### src/rtl/usb_unstuffer_param.sv
// usb_unstuffer_param: USB receive-path bit unstuffer with configurable run
// length, stuff polarity and leading skip window. Drops the stuff bit that
// follows RUN_LEN consecutive STUFF_VAL bits, flags stuff violations, counts
// removed bits per packet and offers a runtime bypass. All outputs are
// registered with exactly one cycle of latency.
module usb_unstuffer_param #(
  parameter int RUN_LEN   = 6,
  parameter bit STUFF_VAL = 1'b1,
  parameter int SKIP_BITS = 0,
  parameter int CNT_W     = 8
) (
  input  logic             clk,
  input  logic             rst,
  input  logic             en,
  input  logic             bstr_in,
  input  logic             bstr_in_avail,
  input  logic             in_done,
  output logic             bstr_out,
  output logic             bstr_out_avail,
  output logic             out_done,
  output logic             stuff_err,
  output logic [CNT_W-1:0] stuffed_cnt
);

  localparam int DEPTH_W = (SKIP_BITS > 0) ? $clog2(SKIP_BITS + 1) : 1;
  localparam int RUN_W   = $clog2(RUN_LEN + 1);

  localparam logic [RUN_W-1:0] RUN_TOP = RUN_W'(RUN_LEN - 1);
  localparam logic [CNT_W-1:0] CNT_MAX = '1;

  // IDLE: no packet; COUNT: counting runs; STUFF: next valid bit is a stuff slot
  localparam logic [1:0] S_IDLE  = 2'd0;
  localparam logic [1:0] S_COUNT = 2'd1;
  localparam logic [1:0] S_STUFF = 2'd2;

  logic [1:0]         r_state;
  logic [DEPTH_W-1:0] r_depth;
  logic [RUN_W-1:0]   r_run;
  logic [CNT_W-1:0]   r_cnt;
  logic               r_out;
  logic               r_out_avail;
  logic               r_out_done;
  logic               r_err;

  logic [1:0]         w_state_nx;
  logic [DEPTH_W-1:0] w_depth_nx;
  logic [RUN_W-1:0]   w_run_nx;
  logic [CNT_W-1:0]   w_cnt_nx;
  logic               w_drop;
  logic               w_err;
  logic               w_in_skip;

  function automatic logic [CNT_W-1:0] sat_inc(input logic [CNT_W-1:0] v);
    return (v == CNT_MAX) ? v : v + 1'b1;
  endfunction

  // The skip window only exists when SKIP_BITS is non-zero; depth saturates
  // at SKIP_BITS, so inequality is enough to detect "still inside the window".
  generate
    if (SKIP_BITS == 0) begin : g_no_skip
      assign w_in_skip = 1'b0;
    end else begin : g_skip
      assign w_in_skip = (r_depth != DEPTH_W'(SKIP_BITS));
    end
  endgenerate

  // Next-state decode for the current input bit, then end-of-packet clearing
  always_comb begin
    w_state_nx = r_state;
    w_depth_nx = r_depth;
    w_run_nx   = r_run;
    w_cnt_nx   = r_cnt;
    w_drop     = 1'b0;
    w_err      = 1'b0;
    if (bstr_in_avail) begin
      // A new packet restarts the removed-bit count, except in bypass where
      // the count is frozen.
      if (r_state == S_IDLE && en) begin
        w_cnt_nx = '0;
      end
      if (!en) begin
        w_state_nx = S_COUNT;
        w_depth_nx = '0;
        w_run_nx   = '0;
      end else if (r_state == S_STUFF) begin
        w_drop     = 1'b1;
        w_err      = (bstr_in == STUFF_VAL);
        w_cnt_nx   = sat_inc(w_cnt_nx);
        w_state_nx = S_COUNT;
        w_run_nx   = '0;
      end else begin
        w_state_nx = S_COUNT;
        if (w_in_skip) begin
          w_depth_nx = r_depth + 1'b1;
        end else if (bstr_in == STUFF_VAL) begin
          if (r_run == RUN_TOP) begin
            w_state_nx = S_STUFF;
            w_run_nx   = '0;
          end else begin
            w_run_nx = r_run + 1'b1;
          end
        end else begin
          w_run_nx = '0;
        end
      end
    end
    // End of packet wins over everything above; a pending stuff slot is
    // simply forgotten.
    if (in_done) begin
      w_state_nx = S_IDLE;
      w_depth_nx = '0;
      w_run_nx   = '0;
    end
  end

  // State and registered outputs; bstr_out only follows forwarded bits
  always_ff @(posedge clk) begin
    if (rst) begin
      r_state     <= S_IDLE;
      r_depth     <= '0;
      r_run       <= '0;
      r_cnt       <= '0;
      r_out       <= 1'b0;
      r_out_avail <= 1'b0;
      r_out_done  <= 1'b0;
      r_err       <= 1'b0;
    end else begin
      r_state     <= w_state_nx;
      r_depth     <= w_depth_nx;
      r_run       <= w_run_nx;
      r_cnt       <= w_cnt_nx;
      r_out_avail <= bstr_in_avail && !w_drop;
      r_out_done  <= in_done;
      r_err       <= w_err;
      if (bstr_in_avail && !w_drop) begin
        r_out <= bstr_in;
      end
    end
  end

  assign bstr_out       = r_out;
  assign bstr_out_avail = r_out_avail;
  assign out_done       = r_out_done;
  assign stuff_err      = r_err;
  assign stuffed_cnt    = r_cnt;

endmodule
### config.mk
export PLATFORM = asap7
export DESIGN_NAME = usb_unstuffer_param
export DESIGN_NICKNAME = d
export VERILOG_FILES = /design/src/rtl/usb_unstuffer_param.sv
export SDC_FILE = /design/constraint.sdc
export NUM_CORES = 1
export LEC_CHECK = 0
export ABC_AREA = 1
export BUFFER_PORTS_ARGS = -buffer_cell BUFx2_ASAP7_75t_R
export CORE_ASPECT_RATIO = 1.5
export CORE_MARGIN = 1.5
export CORE_UTILIZATION = 40
export CORNER = TC
export DETAILED_ROUTE_END_ITERATION = 6
export GPL_TIMING_DRIVEN = 0
export SYNTH_ARGS = -nofsm -noshare
export SYNTH_HDL_FRONTEND = slang
export SYNTH_SLANG_ARGS = --single-unit
### constraint.sdc
# times in ps, capacitances in fF
create_clock -name clk -period 323 [get_ports clk]
set_clock_uncertainty 10 [all_clocks]
set_input_delay 64.6 -clock clk [delete_from_list [all_inputs] [get_ports clk]]
set_output_delay 64.6 -clock clk [all_outputs]
set_load 1 [all_outputs]
Yosys cells after proc, flatten, opt, wreduce, memory -nomap -nowiden
Index checks and enable logic that the tools add are counted.
{ "totals": {"regBits": 17, "in_bits": 6, "wordCells": 37, "out_inout_bits": 12} }
{ "classes": {"mux": 16, "n_addsub": 2, "n_eq_ne": 3, "bitwise_logic": 3, "n_reduce_logical": 6} }
{ "ops": {"columns": ["cell", "count"], "rows": [
  ["$mux W8", 5],
  ["$mux W3", 4],
  ["$add A8 B1 Y8 const B", 1],
  ["$eq A8 B8 Y1 const B", 1],
  ["$mux W2", 4],
  ["$reduce_or A4 Y1", 1],
  ["$add A3 B1 Y3 const B", 1],
  ["$eq A3 B3 Y1 const B", 1],
  ["$mux W1", 3],
  ["$not A1 Y1", 3],
  ["$eq A2 B2 Y1 const B", 1],
  ["$logic_and A1 B1 Y1", 2],
  ["$logic_not A2 Y1", 1],
  ["$reduce_or A2 Y1", 1],
  ["$logic_not A1 Y1", 1]
]} }

Depth between registers and ports, before layout
Gate-level depths: netlist of run 1.
{ "depth": {"ltp_word": 8, "ltp_mapped": 9, "depth_no_buf": 9} }

Worst setup path after synthesis of run 1
Ideal clock, no wire load.
{ "synth_timing": {"path_kind": "register -> register", "startpoint": "reg r_state[0]", "endpoint": "reg r_cnt[3] (netlist: stuffed_cnt[3])", "required_ps": 294.3, "period_less_slack_ps": 250.7, "stages_incl_launch_ff": 10, "setup_time_ps": 18.7, "path_slack_ps": 72.3, "arrival_time_ps": 222.0, "cell_sequence": "DFFHQNx1 NAND2x2 OAI21x1 NOR2x1 AND2x2 INVx2 AOI21x1 NAND2x1 OA21x2 NOR2x2"} }
{ "synth_via": {"elab_chain_cells": 8, "elab_cells_between_ends": 10} }
{ "synth_rtl": {"columns": ["element", "line", "source"], "rows": [
  ["from (decl)", "36", "logic [1:0] r_state;"],
  ["from (signal assigned)", "128", "r_state <= w_state_nx;"],
  ["$logic_not A2 Y1", "78", "if (r_state == S_IDLE && en) begin"],
  ["$logic_and A1 B1 Y1", "78", null],
  ["$mux W8", "78", null],
  ["$mux W8", "75", "if (bstr_in_avail) begin"],
  ["$add A8 B1 Y8 or $eq A8 B8 Y1 (tied branches)", "54", "return (v == CNT_MAX) ? v : v + 1'b1;"],
  ["$mux W8", "54", null],
  ["$mux W8", "85", "end else if (r_state == S_STUFF) begin"],
  ["$mux W8 *", "81", "if (!en) begin"],
  ["to (signal assigned)", "131", "r_cnt <= w_cnt_nx;"],
  ["to (decl)", "39", "logic [CNT_W-1:0] r_cnt;"]
]} }
Every way passes the cells marked *; elsewhere a longest branch is shown, timed or not. The select of a mux whose other input is x is not followed.
A chain may end at the register's enable or synchronous reset.

Worst setup path after layout of run 1
Ends and elaborated chain as after synthesis.

==> results of run 1 <==
how the worst max path moves through the flow:
stage,from,endpoint,slack (ps),depth (start not counted)
after global routing,r_state[0]$_SDFFE_PP0P_,stuffed_cnt[3]$_SDFFE_PP0P_,50,9
after global placement,en,stuffed_cnt[2]$_SDFFE_PP0P_,38,10
after CTS,r_state[0]$_SDFFE_PP0P_,stuffed_cnt[3]$_SDFFE_PP0P_,60,9
after floorplan,r_state[0]$_SDFFE_PP0P_,stuffed_cnt[3]$_SDFFE_PP0P_,72,9
final,r_state[0]$_SDFFE_PP0P_,stuffed_cnt[3]$_SDFFE_PP0P_,59,9
after detailed placement,en,stuffed_cnt[3]$_SDFFE_PP0P_,36,10
layout make-up:
| type | instances | area share [%] |
|---|---|---|
| timing repair buffer | 16 | 6.50 |
| sequential | 17 | 27.6 |
| multi-input combinational | 79 | 45.9 |
| buffer | 2 | 0.894 |
| inverter | 29 | 7.89 |
| tap | 54 | 8.78 |
| clock buffer | 4 | 2.36 |
worst register-to-register path, stage delays in order, from the launching register on:
cell and delay (ps):
DFFHQNx1 69, NAND2x2 28, OAI21x1 23, NOR2x1 21
AND2x2 29, INVx2 9, AOI21x1 18, NAND2x1 17
OA21x2 24, NOR2x2 9
synth_stat cells (all sizes together):
cell	count
AO21	2
OA21	4
AO31	1
DFFHQN	17
NAND2	18
BUF	2
INV	29
OA211	2
AND2	7
AND4	1
OAI21	7
OR4	1
AOI21	6
AND3	4
NOR2	17
AO32	2
NOR3	3
NAND3	2
OR3	2
power by group through the flow:
stage	Clock [mW]	Combinational (mW)	Sequential, mW
floorplan	0	0.00815	0.0658
global placement	0	0.0111	0.0659
detailed placement	0	0.0112	0.0659
CTS	0.0443	0.0112	0.0631
global route	0.0460	0.0117	0.0631
finish	0.0436	0.0111	0.0631
state kept, by name, indices dropped and copies added, names as in the netlist:
signal	flops
stuffed_cnt	8
r_run	3
r_state	2
bstr_out	1
bstr_out_avail	1
out_done	1
stuff_err	1
through the flow:
| stage | utilization [%] | total power, mW | setup WS (ps) | hold WS (ps) |
|---|---|---|---|---|
| 2_1_floorplan | - | 0.0740 | 72.3 | 52.9 |
| 3_3_place_gp | 48.9 | 0.0770 | 38.3 | 56.0 |
| 3_5_place_dp | 48.9 | 0.0771 | 36.3 | 58.1 |
| 4_1_cts | 50.1 | 0.119 | 59.7 | 20.6 |
| 5_1_grt | 50.1 | 0.121 | 50.1 | 20.4 |
| 6_report | 50.1 | 0.118 | 59.4 | 22.0 |
per-layer routing:
metal	GRT usage (%)	up-vias	part of all wire (%)
M1	-	435	-
M2	7.88	551	32
M3	9.82	40	56
M4	1.49	17	5.8
M5	2.00	0	5.1
M6	0	0	0
M7	0	-	0
cell families (layout without fill, tap and decap cells):
family                 after synthesis  after routing  synth area share [%]
AOI/OAI and AO/OA                   24             24                  19.0
and+or+nand+nor                     55             55                  36.8
buffers and inverters               31             51                  10.7
DFF                                 17             17                  33.6
==> flow_metrics.env, run 1 <==
export IMPL_status="complete, no violations"
export IMPL_finalHoldViolations=0
export IMPL_clock_latency_ps=46
export IMPL_worstSetupPathType="reg -> reg"
export IMPL_clock_tree_root_cell="BUFx2"
export IMPL_worst_r2r_cell_count=9
export IMPL_synthTopCellsByArea="DFFHQNx1 34%, NAND2x1 10%, NOR2x1 8.9%, INVx1 5.9%, OAI21x1 5.5%"
export IMPL_rows=27
export IMPL_syn_avg_cell_area_sq_um=0.116
export IMPL_syn_inst=127
export IMPL_totalWireLength_microns=277
export IMPL_num_io_pins=18
export IMPL_yosys_cell_types_count=25
export IMPL_place_gp_congestion=0.506
export IMPL_setup_violations=0
export IMPL_relSlewSlack_pct=78.7
export IMPL_p_clk_share_pct=37.0
export IMPL_leakagePower_nw=14.9
export IMPL_syn_num_nets=133
export IMPL_place_area_sq_um=17.5
export IMPL_coreArea_sq_um=35.8
export IMPL_crit_fanout=4
export IMPL_cts_tree="done"
export IMPL_drc_errors=0
export IMPL_required_ps=350
export IMPL_worstSetupEndpointType="flip-flop"
export IMPL_grt_max_degree=11
export IMPL_start_kind="flip-flop"
export IMPL_die_area_sq_um=83.1
export IMPL_vias=1043
export IMPL_drtIter0Drc=31
export IMPL_critPathTopFamily="simple AND/OR/NAND/NOR gates"
export IMPL_netSwitchingPower_uw=28.5
export IMPL_comb_power_share_pct=9.4
export IMPL_hold_class="in -> reg"
export IMPL_firstDrtPassIters=2
export IMPL_cts_resized=0
export IMPL_yosysTopAreaCell="DFFHQNx1"
export IMPL_cp_arrival_ps=290
export IMPL_min_path_cells=2
export IMPL_num_antenna_cells=0
export IMPL_fin_crit_sh_pct=81.6
export IMPL_cts_sinks=17
export IMPL_r2r_slack_ps=59
export IMPL_hpwlAfterDp_microns=231
export IMPL_reg2reg_to="stuffed_cnt[3]$_SDFFE_PP0P_"
export IMPL_stdcell_count=201
export IMPL_hp_start="bstr_in"
export IMPL_p_seq_share_pct=53.6
export IMPL_gr_total_overflow=0
export IMPL_intPower_uw=89.3
export IMPL_slowest_stage="DFFHQNx1"
export IMPL_cp_slowest_stage_delay_ps=69
export IMPL_cts_hold_repair_buffers=0
export IMPL_drive_above_1_share_pct=32.7
export IMPL_sw_frac_of_total_pct=24.2
export IMPL_synth_area_sq_um=14.8
export IMPL_crit_reg2reg_launch="r_state[0]$_SDFFE_PP0P_"
export IMPL_grt_pass1_wl_microns=467
export IMPL_grt_use_total_pct=4.42
export IMPL_max_freq_mhz=3790
export IMPL_hold_end="stuff_err$_SDFF_PP0_"
export IMPL_slew_violations=0
export IMPL_fp_dieH_microns=10.4
export IMPL_place_port_buffers=16
export IMPL_tns_ps=0
export IMPL_pwr_density_cell_nw_per_um2=6570
export IMPL_ys_ff_latch=17
export IMPL_ant_nets=0
export IMPL_floorplan_initialDensity_pct=41.2
export IMPL_avgRoutedWirePerCell_microns=1.38
export IMPL_via_per_inst=5.19
export IMPL_seqCellArea_sq_um=4.96
export IMPL_syn_to_final_growth_pct=21.4
export IMPL_rsz0062_at_grt="false"
export IMPL_grt_pass1_vias=1084
export IMPL_ys_seq_area_share_pct=33.6
export IMPL_post_cts_setup_buffers=0
export IMPL_period_needed_ps=264
export IMPL_worst_pin_slew_ps=68.1
export IMPL_clk_pin_slew_ps=34
export IMPL_route_m4_wl_microns=16
export IMPL_htreeDepth=1
export IMPL_fin_nets=154
export IMPL_design_area_sq_um=17.9
export IMPL_mostFrequentLayoutCells="20 x INVx1, 20 x BUFx2, 17 x NAND2x1, 17 x DFFHQNx1, 15 x NOR2x1"
export IMPL_peakVddDrop_mv=3.19
export IMPL_num_fill_cells=206
export IMPL_wl_m3_microns=156
export IMPL_ys_warn_count=1
export IMPL_crit_chain="NAND2x2 -> OAI21x1 -> NOR2x1 -> AND2x2 -> INVx2 -> AOI21x1 -> NAND2x1 -> OA21x2 -> NOR2x2"
export IMPL_path_buf_inv=1
export IMPL_numCtsBuffers=3
export IMPL_yosysTopAreaCellShare_pct=33.6
export IMPL_dp_cells=197
export IMPL_clockBufferDepth=2
export IMPL_die_x_microns=7.96
export IMPL_multi_input_area_sq_um=8.24
export IMPL_drv_cap=0
export IMPL_wl_m2_microns=89
Note: power is estimated with default switching activity, not from simulation.
==> inputs of run 2 (changes only) <==
==> constraint.sdc (replaced) <==
# times in ps, capacitances in fF
create_clock -name clk -period 250 [get_ports clk]
set_clock_uncertainty 10 [all_clocks]
set_input_delay 50 -clock clk [delete_from_list [all_inputs] [get_ports clk]]
set_output_delay 50 -clock clk [all_outputs]
set_load 1 [all_outputs]
==> run 2 against run 1 <==
Compared with the run above: global-route usage shrank 0.10 points; worst setup slack lost 64 ps; via count grew 0.19%; sequential share of layout area shrank 1.2 points; highest routed layer unchanged; critical path depth is the same; first-iteration DRC count shrank 39%; worst hold slack lost 16 ps; die area is the same; power grew 30%; maximum frequency grew 3.4%; the flow now finishes with violations (negative setup slack); final area grew 4.4%.
==> flow_metrics.env, run 2 (synthesis gave the netlist of run 1 again) <==
export IMPL_hpwlAfterDp_microns=227
export IMPL_rows=27
export IMPL_worstSetupEndpointType="flip-flop"
export IMPL_clockBufferDepth=2
export IMPL_use_m3_pct=9.78
export IMPL_drive_above_1_share_pct=36.5
export IMPL_route_m4_wl_microns=15
export IMPL_drtIter0Drc=19
export IMPL_place_gp_congestion=0.509
export IMPL_syn_to_final_growth_pct=26.7
export IMPL_pwr_density_cell_nw_per_um2=8210
export IMPL_floorplan_initialDensity_pct=41.2
export IMPL_fin_nets=163
export IMPL_via_per_inst=4.98
export IMPL_netSwitchingPower_uw=37.7
export IMPL_htreeDepth=1
export IMPL_multi_input_area_sq_um=8.24
export IMPL_numCtsBuffers=3
export IMPL_totalWireLength_microns=274
export IMPL_totalPowerFinal_uw=154
export IMPL_tns_ps=-18.9
export IMPL_num_io_pins=18
export IMPL_setup_violations=5
export IMPL_mostFrequentLayoutCells="20 x INVx1, 20 x BUFx2, 17 x NAND2x1, 17 x DFFHQNx1, 15 x NOR2x1"
export IMPL_layout_setup_ws_ps=-4.91
export IMPL_cts_tree="done"
export IMPL_start_kind="flip-flop"
export IMPL_drv_cap=0
export IMPL_place_port_buffers=16
export IMPL_fin_crit_sh_pct=102
export IMPL_fin_util_pct=52.3
export IMPL_rsz0062_at_grt="true"
export IMPL_grt_use_total_pct=4.32
export IMPL_cp_slowest_stage_delay_ps=67
export IMPL_max_freq_mhz=3920
export IMPL_period_needed_ps=255
export IMPL_drc_errors=0
export IMPL_required_ps=276
export IMPL_hold_class="in -> reg"
export IMPL_worstSetupPathType="reg -> reg"
export IMPL_sw_frac_of_total_pct=24.5
export IMPL_p_seq_share_pct=53.0
export IMPL_fp_dieH_microns=10.4
export IMPL_grt_pass1_vias=1087
export IMPL_leakagePower_nw=16.7
export IMPL_num_fill_cells=204
export IMPL_vias=1045
export IMPL_finalHoldViolations=0
export IMPL_slew_violations=0
export IMPL_grt_max_degree=11
export IMPL_crit_chain="NAND2x2 -> OAI21x1 -> NOR2x1 -> NAND2x1 -> NOR2x1 -> NAND2x1 -> AND2x4 -> NAND2x1 -> AOI21x1"
export IMPL_intPower_uw=116
export IMPL_num_antenna_cells=0
export IMPL_die_x_microns=7.96
export IMPL_die_area_sq_um=83.1
export IMPL_clock_tree_root_cell="BUFx2"
export IMPL_status="finished with violations"
export IMPL_worst_pin_slew_ps=69.0
export IMPL_grt_use_m2_pct=7.60
export IMPL_clock_latency_ps=47
export IMPL_use_m4_pct=1.60
export IMPL_violations="negative setup slack"
export IMPL_largest_reg_flops=8
export IMPL_ant_nets=0
export IMPL_gr_total_overflow=0
export IMPL_coreArea_sq_um=35.8
export IMPL_peakVddDrop_mv=3.73
export IMPL_wl_m3_microns=153
export IMPL_relSlewSlack_pct=78.4
export IMPL_avgRoutedWirePerCell_microns=1.30
export IMPL_crit_fanout=4
export IMPL_grt_busiest_layer="M3"
export IMPL_slowest_stage="DFFHQNx1"
export IMPL_wl_m2_microns=93
export IMPL_cp_arrival_ps=281
export IMPL_cts_sinks=17
export IMPL_seqCellArea_sq_um=4.96
export IMPL_p_clk_share_pct=37.1
export IMPL_cpMostUsedCell="NAND2x1"
export IMPL_comb_power_share_pct=9.9
export IMPL_clk_pin_slew_ps=35
export IMPL_grt_pass1_wl_microns=459
export IMPL_firstDrtPassIters=2
## run 2: cell count changes in the layout (fill, tap and decap cells not counted)
| cell | previous run | this run |
|---|---|---|
| BUFx3 | 1 | 10 |
## run 2: cell type report
type | instances | area share [%]
Inverter | 29 | 7.55
Clock buffer | 4 | 2.26
Multi-Input combinational cell | 79 | 44.0
Timing Repair Buffer | 25 | 10.4
Tap cell | 54 | 8.41
Sequential cell | 17 | 26.5
Buffer | 2 | 0.857
## run 2: path summary, 6_finish.rpt
| path | start | endpoint | slack [ps] | cells after the start |
|---|---|---|---|---|
| max | r_state[0]$_SDFFE_PP0P_ | stuffed_cnt[2]$_SDFFE_PP0P_ | -5 | 9 |
| min | bstr_in | stuff_err$_SDFF_PP0_ | 6 | 2 |
| max reg2reg | r_state[0]$_SDFFE_PP0P_ | stuffed_cnt[2]$_SDFFE_PP0P_ | -5 | 9 |
| min reg2reg | r_run[1]$_SDFFE_PP0P_ | r_run[1]$_SDFFE_PP0P_ | 57 | 2 |
## run 2: stage by stage
step	instances	worst slack, ps	cell area [sq um]	hold slack (ps)
after floorplan	127	-0.368	14.8	42.6
after global placement	197	-20.3	17.5	56.0
after detailed placement	197	-22.3	17.5	58.0
after CTS	207	-9.67	18.5	6.38
after global routing	210	-14.4	18.7	5.25
final	210	-4.91	18.7	5.72
## run 2: critical path: cells and delay by family, from the launching register on
family / cells / cell delay (ps)
AO/OA/AOI/OAI: 2 / 38
AND/OR/NAND/NOR: 7 / 129
flip-flops: 1 / 67
## run 2: what timing repair did
| action | in CTS | in global routing |
|---|---|---|
| endpoints found under the setup margin | 6 | 6 |
| gates resized for setup | 0 | 0 |
| setup buffers | 6 | 3 |
| hold buffers | 0 | 0 |
| pin swaps | 4 | 6 |
## run 2: routing by layer
| layer | vias to the layer above | part of all wire, % |
|---|---|---|
| M6 | 0 | 0 |
| M2 | 542 | 34 |
| M4 | 16 | 5.5 |
| M5 | 0 | 4.4 |
| M3 | 34 | 56 |
| M7 | - | 0 |
| M1 | 453 | - |
## run 2: power by group through the flow
stage	Sequential, mW	Clock, mW	Combinational [mW]
after floorplan	0.0851	0	0.0106
after global placement	0.0851	0	0.0144
after detailed placement	0.0851	0	0.0145
after CTS	0.0815	0.0572	0.0154
after global routing	0.0815	0.0592	0.0160
final	0.0815	0.0570	0.0152
